`config.mk`:
```
export PLATFORM = asap7
export DESIGN_NAME = fifo_stream_reader
export DESIGN_NICKNAME = d
export VERILOG_FILES = /design/src/rtl/fifo_stream_pkg.sv /design/src/rtl/stream_skid_buf.sv /design/src/rtl/fifo_stream_reader.sv
export SDC_FILE = /design/constraint.sdc
export NUM_CORES = 1
export LEC_CHECK = 0
export BUFFER_PORTS_ARGS = -buffer_cell BUFx2_ASAP7_75t_R
export CAP_MARGIN = 20
export CORE_MARGIN = 1
export CORE_UTILIZATION = 50
export CORNER = BC
export CTS_BUF_LIST = BUFx2_ASAP7_75t_R BUFx4_ASAP7_75t_R BUFx8_ASAP7_75t_R
export DETAILED_ROUTE_END_ITERATION = 10
export PLACE_DENSITY = 0.81
export SLEW_MARGIN = 15
export SYNTH_ARGS = -nofsm -noshare
export SYNTH_HDL_FRONTEND = slang
export SYNTH_HIERARCHICAL = 1
export SYNTH_MINIMUM_KEEP_SIZE = 0
export SYNTH_SLANG_ARGS = --single-unit
```
`constraint.sdc`:
```
# times in ps, capacitances in fF
create_clock -name i_clk -period 221 [get_ports i_clk]
set_input_delay 33.15 -clock i_clk [delete_from_list [all_inputs] [get_ports i_clk]]
set_output_delay 33.15 -clock i_clk [all_outputs]
set_load 5 [all_outputs]
```
`src/rtl/fifo_stream_pkg.sv`:
```
// Shared constants and pointer helper for the FIFO-to-stream drain stage.
// The skid buffer is 3 deep, so pointers wrap modulo 3 rather than modulo 4.
package fifo_stream_pkg;

  localparam int BUF_DEPTH      = 3;
  localparam int PTR_W          = 2;
  localparam int DEF_DATA_WIDTH = 6;
  localparam int DEF_CNT_WIDTH  = 16;

  typedef logic [PTR_W-1:0] ptr_t;

  // Advance a buffer pointer, wrapping 2 -> 0.
  function automatic ptr_t ptr_inc(input ptr_t p);
    return (p == ptr_t'(BUF_DEPTH - 1)) ? '0 : p + ptr_t'(1);
  endfunction

endpackage

```
`src/rtl/stream_skid_buf.sv`:
```
// 3-entry register buffer holding words captured from the FIFO read port.
// Push writes at tail, pop retires the head entry; occupancy is tracked explicitly.
module stream_skid_buf
  import fifo_stream_pkg::*;
#(
  parameter int DATA_WIDTH = DEF_DATA_WIDTH
) (
  input  logic                  i_clk,
  input  logic                  i_rst_n,
  input  logic                  i_push,
  input  logic [DATA_WIDTH-1:0] i_push_data,
  input  logic                  i_pop,
  output logic [1:0]            o_occ,
  output logic                  o_valid,
  output logic [DATA_WIDTH-1:0] o_data
);

  logic [DATA_WIDTH-1:0] r_mem [BUF_DEPTH];
  ptr_t                  r_head;
  ptr_t                  r_tail;
  logic [1:0]            r_occ;
  logic                  w_pop;

  assign w_pop = i_pop && (r_occ != 2'd0);

  always_ff @(posedge i_clk) begin
    if (!i_rst_n) begin
      for (int i = 0; i < BUF_DEPTH; i++) begin
        r_mem[i] <= '0;
      end
      r_head <= '0;
      r_tail <= '0;
      r_occ  <= 2'd0;
    end else begin
      if (i_push) begin
        r_mem[r_tail] <= i_push_data;
        r_tail        <= ptr_inc(r_tail);
      end
      if (w_pop) begin
        r_head <= ptr_inc(r_head);
      end
      // Simultaneous push and pop cancel out and leave occupancy unchanged.
      r_occ <= r_occ + {1'b0, i_push} - {1'b0, w_pop};
    end
  end

  assign o_occ   = r_occ;
  assign o_valid = (r_occ != 2'd0);
  assign o_data  = (r_occ != 2'd0) ? r_mem[r_head] : '0;

  // The upstream credit rule must never let a capture land on a full buffer.
  a_no_overflow : assert property (@(posedge i_clk) disable iff (!i_rst_n)
    !(i_push && (r_occ == 2'd3)));

endmodule

```
`src/rtl/fifo_stream_reader.sv`:
```
// Drains a synchronous FIFO (1-cycle registered read) into a valid/ready stream.
// Credit logic keeps buffered plus in-flight words within the 3-entry skid buffer.
module fifo_stream_reader
  import fifo_stream_pkg::*;
#(
  parameter int DATA_WIDTH = DEF_DATA_WIDTH,
  parameter int CNT_WIDTH  = DEF_CNT_WIDTH
) (
  input  logic                  i_clk,
  input  logic                  i_rst_n,
  input  logic                  i_fifo_empty,
  input  logic [DATA_WIDTH-1:0] i_fifo_data,
  output logic                  o_fifo_rd_en,
  output logic                  o_m_valid,
  input  logic                  i_m_ready,
  output logic [DATA_WIDTH-1:0] o_m_data,
  output logic [CNT_WIDTH-1:0]  o_word_count
);

  logic                 r_inflight;
  logic [CNT_WIDTH-1:0] r_word_count;
  logic [1:0]           w_occ;
  logic [2:0]           w_credit_used;
  logic                 w_rd_en;
  logic                 w_valid;
  logic                 w_pop;

  // Read issue looks only at registered state and fifo_empty, never at m_ready.
  assign w_credit_used = {1'b0, w_occ} + {2'b00, r_inflight};
  assign w_rd_en       = i_rst_n && !i_fifo_empty && (w_credit_used < 3'(BUF_DEPTH));

  // Stream handshake: a word transfers on any cycle where m_valid and m_ready
  // are both high; m_valid never drops and m_data never changes until then.
  assign w_pop = w_valid && i_m_ready;

  always_ff @(posedge i_clk) begin
    if (!i_rst_n) begin
      r_inflight   <= 1'b0;
      r_word_count <= '0;
    end else begin
      r_inflight <= w_rd_en;
      if (w_pop) begin
        r_word_count <= r_word_count + CNT_WIDTH'(1);
      end
    end
  end

  stream_skid_buf #(
    .DATA_WIDTH(DATA_WIDTH)
  ) u_buf (
    .i_clk       (i_clk),
    .i_rst_n     (i_rst_n),
    .i_push      (r_inflight),
    .i_push_data (i_fifo_data),
    .i_pop       (w_pop),
    .o_occ       (w_occ),
    .o_valid     (w_valid),
    .o_data      (o_m_data)
  );

  assign o_fifo_rd_en = w_rd_en;
  assign o_m_valid    = w_valid;
  assign o_word_count = r_word_count;

endmodule

```
==> qor.yml, run 1 <==
dp_slack_ps: 30.23
max_stage_delay_ps: 43
clockBufferDepth: 2
drt_wl_total_um: 652
period_minus_slack_ps: 214.7
synthFlopType: "DFFHQNx1"
synthXorXnorAreaFrac_pct: 0.8878
synth_most_common_cell: "DFFHQNx1"
finalSetupTns_ps: 0
setup-violations-final: 0
holdBufCountCts: 0
n_antenna_cell: 0
ys_top_cells_by_count: "DFFHQNx1, INVx1, AO21x1, NAND2x1, AND2x2"
grt_pass1_vias: 2488
rsz0062_at_grt: "false"
core-area_um2: 70.51
die-area_um2: 110.3
synth_largest_area_cell: "DFFHQNx1"
placementRows: 31
p_leak_nw: 26.38
ys_warn_count: 33
synth_nets: 300
vias: 2678
synth_comb_area_leader: "simple AND/OR/NAND/NOR gates"
ios: 34
hp-class: "in2reg"
post-dp-hpwl_um: 466.7
run_status: "finished, final reports clean"
die_y_um: 10.50
drt_iter0_drc: 46
crit_arrival_ps: 182
critical_path_class: "reg2out"
m3_usage_pct: 15.44
tightest_slew_ps: 52.96
routed_via_density: 6.938
critPathCaptureType: "output pin"
start_util_pct: 51.24
drv_slew: 0
synth_fa_ha_area_share_pct: 0
synthSimpleGateAreaFrac_pct: 32.00
cts_sinks: 49
portBuffers: 33
clkTransAtPathRegs_ps: 32
h-tree-depth: 2
fin_worst_skew_ps: 4.362
critical_path_cell_count: 5
die_x_um: 10.50
cts_root_buf: "BUFx2"
synth-compound-area-share_pct: 18.89
drt_pass1_iterations: 3
fin_crit_sh_pct: 97.17
grt_use_m2_pct: 15.34
ys_ff_latch: 49
cts_made_buffers: 5
gp_routability_congestion: 0.5344
cp_slowest_cell: "DFFHQNx1"
slew_headroom_pct: 83.45
crit_chain: "BUFx6f, NAND2x1, OA211x2, OA21x2, BUFx2"
p_per_area_mw_per_mm2: 14790
grt.busiest_layer: "M3"
n_fill_cell: 387
detail_route.wl_per_cell_um: 1.689
r2r_slack_ps: 29
seqCellArea_um2: 14.32
globalRouteOverflowTotal: 0
yosysTopAreaCellShare_pct: 39.55
hold_violations: 0
worstHoldPathCells: 3
synth_area_leaders: "DFFHQNx1, AO21x1, NAND2x1, OA211x2, INVx1"
drcViolationCount: 0
r2r.worst_path.cells: 6
drtAntennaViolNets: 0
cp_max_fo: 24
multi_input_area_um2: 18.71
cts_tree: "built"
grt_max_degree: 28
use_m4_pct: 2.902
grt_pass1_wl_um: 1068
grt_usage_pct: 7.329
async_flop_share_pct: 0
netlist_area_um2: 36.13
synth_cells: 290
drv_cap: 0
synth.distinct_cells: 28
critical-path-top-delay-family: "compound AO/OA/AOI/OAI gates"
yosysSeqAreaShare_pct: 39.55
fin_nets: 333
syn_avg_cell_area_um2: 0.1246
area_growth_pct: 12.31
peakVddDrop_mv: 4.453
clock_latency_ps: 42
required_ps: 188
drive_above_1_share_pct: 36.73
fin_ws_ps: 6.257
crit_buf_inv: 2
critical_path.startpoint_type: "flop"
timing.fmax_ghz: 4.657
-- worst register-to-register path, stage delays in order, from the launching register on --
cell	delay (ps)
DFFHQNx2	57
NAND2x1	17
NAND2x1	16
INVx2	9
AND3x1	36
AND5x1	37
AO21x2	13
-- layout by cell type (no fill, tap or decap), types with 3 or more instances in the layout --
cell and n:
BUFx2 39, NOR3x1 7, OR5x1 3, DFFHQNx1 47, AND2x2 17, OR3x1 10
AO21x1 22, INVx2 3, AO21x2 10, OR4x1 10, NAND2x1 20, AND4x1 16
NOR2x1 8, BUFx3 6, INVx1 38, OA21x2 14, AND5x1 7, OA211x2 15
AND3x1 13
-- path summary, 6_finish.rpt --
path                startpoint           endpoint
max                       flop        o_m_data[0]
min               i_fifo_empty         r_inflight
max reg2reg     u_buf/o_occ[1]   o_word_count[12]
min reg2reg  u_buf/r_mem[3][1]  u_buf/r_mem[3][1]
-- kinds of logic (layout without fill, tap and decap cells) --
group / Yosys count / count (layout)
AO/OA/AOI/OAI: 66 / 66
flip-flops: 49 / 49
XOR/XNOR: 2 / 2
AND/OR/NAND/NOR: 117 / 117
buffers and inverters: 56 / 90
-- report_power, final --
group | internal (mW) | switching [mW] | total (mW)
logic | 0.0320 | 0.0432 | 0.0752
registers | 0.352 | 0.00838 | 0.360
clock network | 0.0596 | 0.105 | 0.165
-- what timing repair did --
action,4_1_cts,5_1_grt
endpoints found under the setup margin,6,6
gates resized for setup,2,4
setup buffers,0,1
-- per-layer routing --
layer	part of all wire [%]	vias to the layer above	wire (um)
M1	-	1079	-
M2	37	1431	243
M3	50	146	323
M4	10	22	67
M5	2.6	0	17
M6	0	0	0
M7	0	-	0
-- registers in the layout (all words and copies together) (netlist names), named ones only --
name and count:
r_inflight 1, u_buf/r_mem 24, u_buf/r_tail 2, o_word_count 16
u_buf/r_head 2, u_buf/o_occ 2
-- per-stage QoR --
stage          hold WS (ps)  area (um2)  instances  utilization, %  total power [mW]
2_1_floorplan         36.73       36.13        290               -            0.4343
3_3_place_gp          45.75       39.70        377           56.31            0.4471
3_5_place_dp          45.95       39.70        377           56.31            0.4481
4_1_cts               3.066       40.43        385           57.34            0.6012
5_1_grt               3.273       40.58        386           57.55            0.6134
6_report              4.188       40.58        386           57.55            0.6003
-- area by class of cell --
| class | instances | area share, % |
|---|---|---|
| clock inverters | 1 | 0.1797 |
| multi-input cells | 185 | 46.10 |
| inverters | 41 | 4.527 |
| well taps | 62 | 4.456 |
| repair buffers | 41 | 7.941 |
| clock buffers | 7 | 1.509 |
| flip-flops and latches | 49 | 35.29 |
Note: power is estimated with default switching activity, not from simulation.
==> inputs of run 2 (changes only) <==
clock period = 220 ps   (was 221 ps; I/O delays follow)
==> run 2 against run 1 <==
  * Sequential share of layout area hardly changed
  * Critical path type unchanged
  * Non-clock buffer count stayed put
  * Utilization hardly changed
  * Routed wire length is 0.15% lower
  * Clock power hardly changed
  * Clock-buffer cell count stayed put
  * Final cell count stayed put
  * Total power is 0.65% higher
  * Largest power group unchanged
==> qor.yml, run 2 (synthesized netlist as in run 1, its figures left out) <==
run_status: "finished, final reports clean"
cts_sinks: 49
drive_above_1_share_pct: 36.73
critical-path-top-delay-family: "compound AO/OA/AOI/OAI gates"
gp_routability_congestion: 0.5343
clock_latency_ps: 42
setup-violations-final: 0
power.internal_mw: 0.4457
ios: 34
seqPwrFrac_pct: 59.9
grt_pass1_vias: 2514
peakVddDrop_mv: 3.446
max_stage_delay_ps: 43
hold_violations: 0
grt_max_degree: 28
fin_worst_skew_ps: 4.731
fin_ws_ps: 3.410
finalPower_mw: 0.6042
post-dp-hpwl_um: 470.7
cts_tree: "built"
globalRouteOverflowTotal: 0
n_antenna_cell: 0
sw_frac_of_total_pct: 26.23
drt_iter0_drc: 39
clkPwrFrac_pct: 27.6
crit_arrival_ps: 184
comb_power_share_pct: 12.5
die_x_um: 10.50
power.switching_mw: 0.1585
multi_input_area_um2: 18.71
start_util_pct: 51.24
p_per_area_mw_per_mm2: 14890
grt_usage_pct: 7.372
cp_max_fo: 24
clkTransAtPathRegs_ps: 33
largest_reg_flops: 24
tightest_slew_ps: 51.93
fin_nets: 333
clockBufferDepth: 2
drcViolationCount: 0
core-area_um2: 70.51
grt_pass1_wl_um: 1070
area_growth_pct: 12.35
period_minus_slack_ps: 216.6
dp_slack_ps: 28.60
hp-class: "in2reg"
finalSetupTns_ps: 0
final_cell_mix: "DFFHQNx1, INVx1, BUFx2"
cp_slowest_cell: "DFFHQNx1"
routed_via_density: 6.793
p_leak_nw: 26.41
crit_buf_inv: 2
n_fill_cell: 374
fin_crit_sh_pct: 98.45
h-tree-depth: 2
crit_chain: "BUFx6f, NAND2x1, OA211x2, OA21x2, BUFx2"
regMostFlops: "u_buf/r_mem"
timing.fmax_ghz: 4.617
drt_pass1_iterations: 4
drv_slew: 0
cts_root_buf: "BUFx2"
portBuffers: 33
die-area_um2: 110.3
rsz0062_at_grt: "false"
placementRows: 31
cts_made_buffers: 5
required_ps: 187
critical_path.startpoint_type: "flop"
layout_commonest_cell: "DFFHQNx1"
seqCellArea_um2: 14.32
critical_path_class: "reg2out"
slew_headroom_pct: 83.77
detail_route.wl_per_cell_um: 1.687
critPathCaptureType: "output pin"
drv_cap: 0
drtAntennaViolNets: 0
whs_ps: 4.071
drt_wl_total_um: 651
vias: 2622
die_y_um: 10.50
-- run 2: cell count changes in the layout (fill, tap and decap cells not counted) --
cell / delta
BUFx2: -1
BUFx3: +1
-- run 2: metrics by stage --
step,cells,area [um2],util (%)
2_1_floorplan,290,36.13,-
3_3_place_gp,377,39.70,56.31
3_5_place_dp,377,39.70,56.31
4_1_cts,385,40.43,57.34
5_1_grt,386,40.59,57.57
6_report,386,40.59,57.57
-- run 2: worst paths after layout --
check / cells past startpoint / to / from / slack, ps
min reg2reg: 2 / u_buf/r_mem[3][4] / u_buf/r_mem[3][4] / 47
min: 3 / r_inflight / i_fifo_empty / 4
max reg2reg: 6 / o_word_count[10] / u_buf/o_occ[1] / 30
max: 5 / o_m_data[0] / flop / 3
-- run 2: layout make-up --
cell class,count,share of cell area [%]
Multi-Input combinational cell,185,46.08
Clock buffer,7,1.509
Clock inverter,1,0.1796
Inverter,41,4.526
Tap cell,62,4.454
Timing Repair Buffer,41,7.974
Sequential cell,49,35.27
-- run 2: power groups by stage --
stage                     clock, mW  combinational [mW]  sequential (mW)
final                         0.167              0.0755            0.362
after global routing          0.178              0.0788            0.363
after CTS                     0.168              0.0750            0.362
after detailed placement          0              0.0748            0.375
after global placement            0              0.0741            0.375
after floorplan                   0              0.0620            0.374
-- run 2: worst min-delay path: cells and delay by family --
kind | cells | cell delay [ps]
buffers and inverters | 2 | 15
AND/OR/NAND/NOR | 1 | 11
-- run 2: timing repair --
action,in CTS,in global routing
resized for setup,2,5
endpoints found under the setup margin,6,6
setup buffers,0,1
hold buffers,0,0
-- run 2: layer usage --
metal | up-vias | track usage, % | wire [um]
M1 | 1079 | - | -
M2 | 1373 | 15.32 | 241
M3 | 146 | 15.80 | 330
M4 | 24 | 2.866 | 64
M5 | 0 | 1.644 | 14
M6 | 0 | 0 | 0
M7 | - | 0 | 0
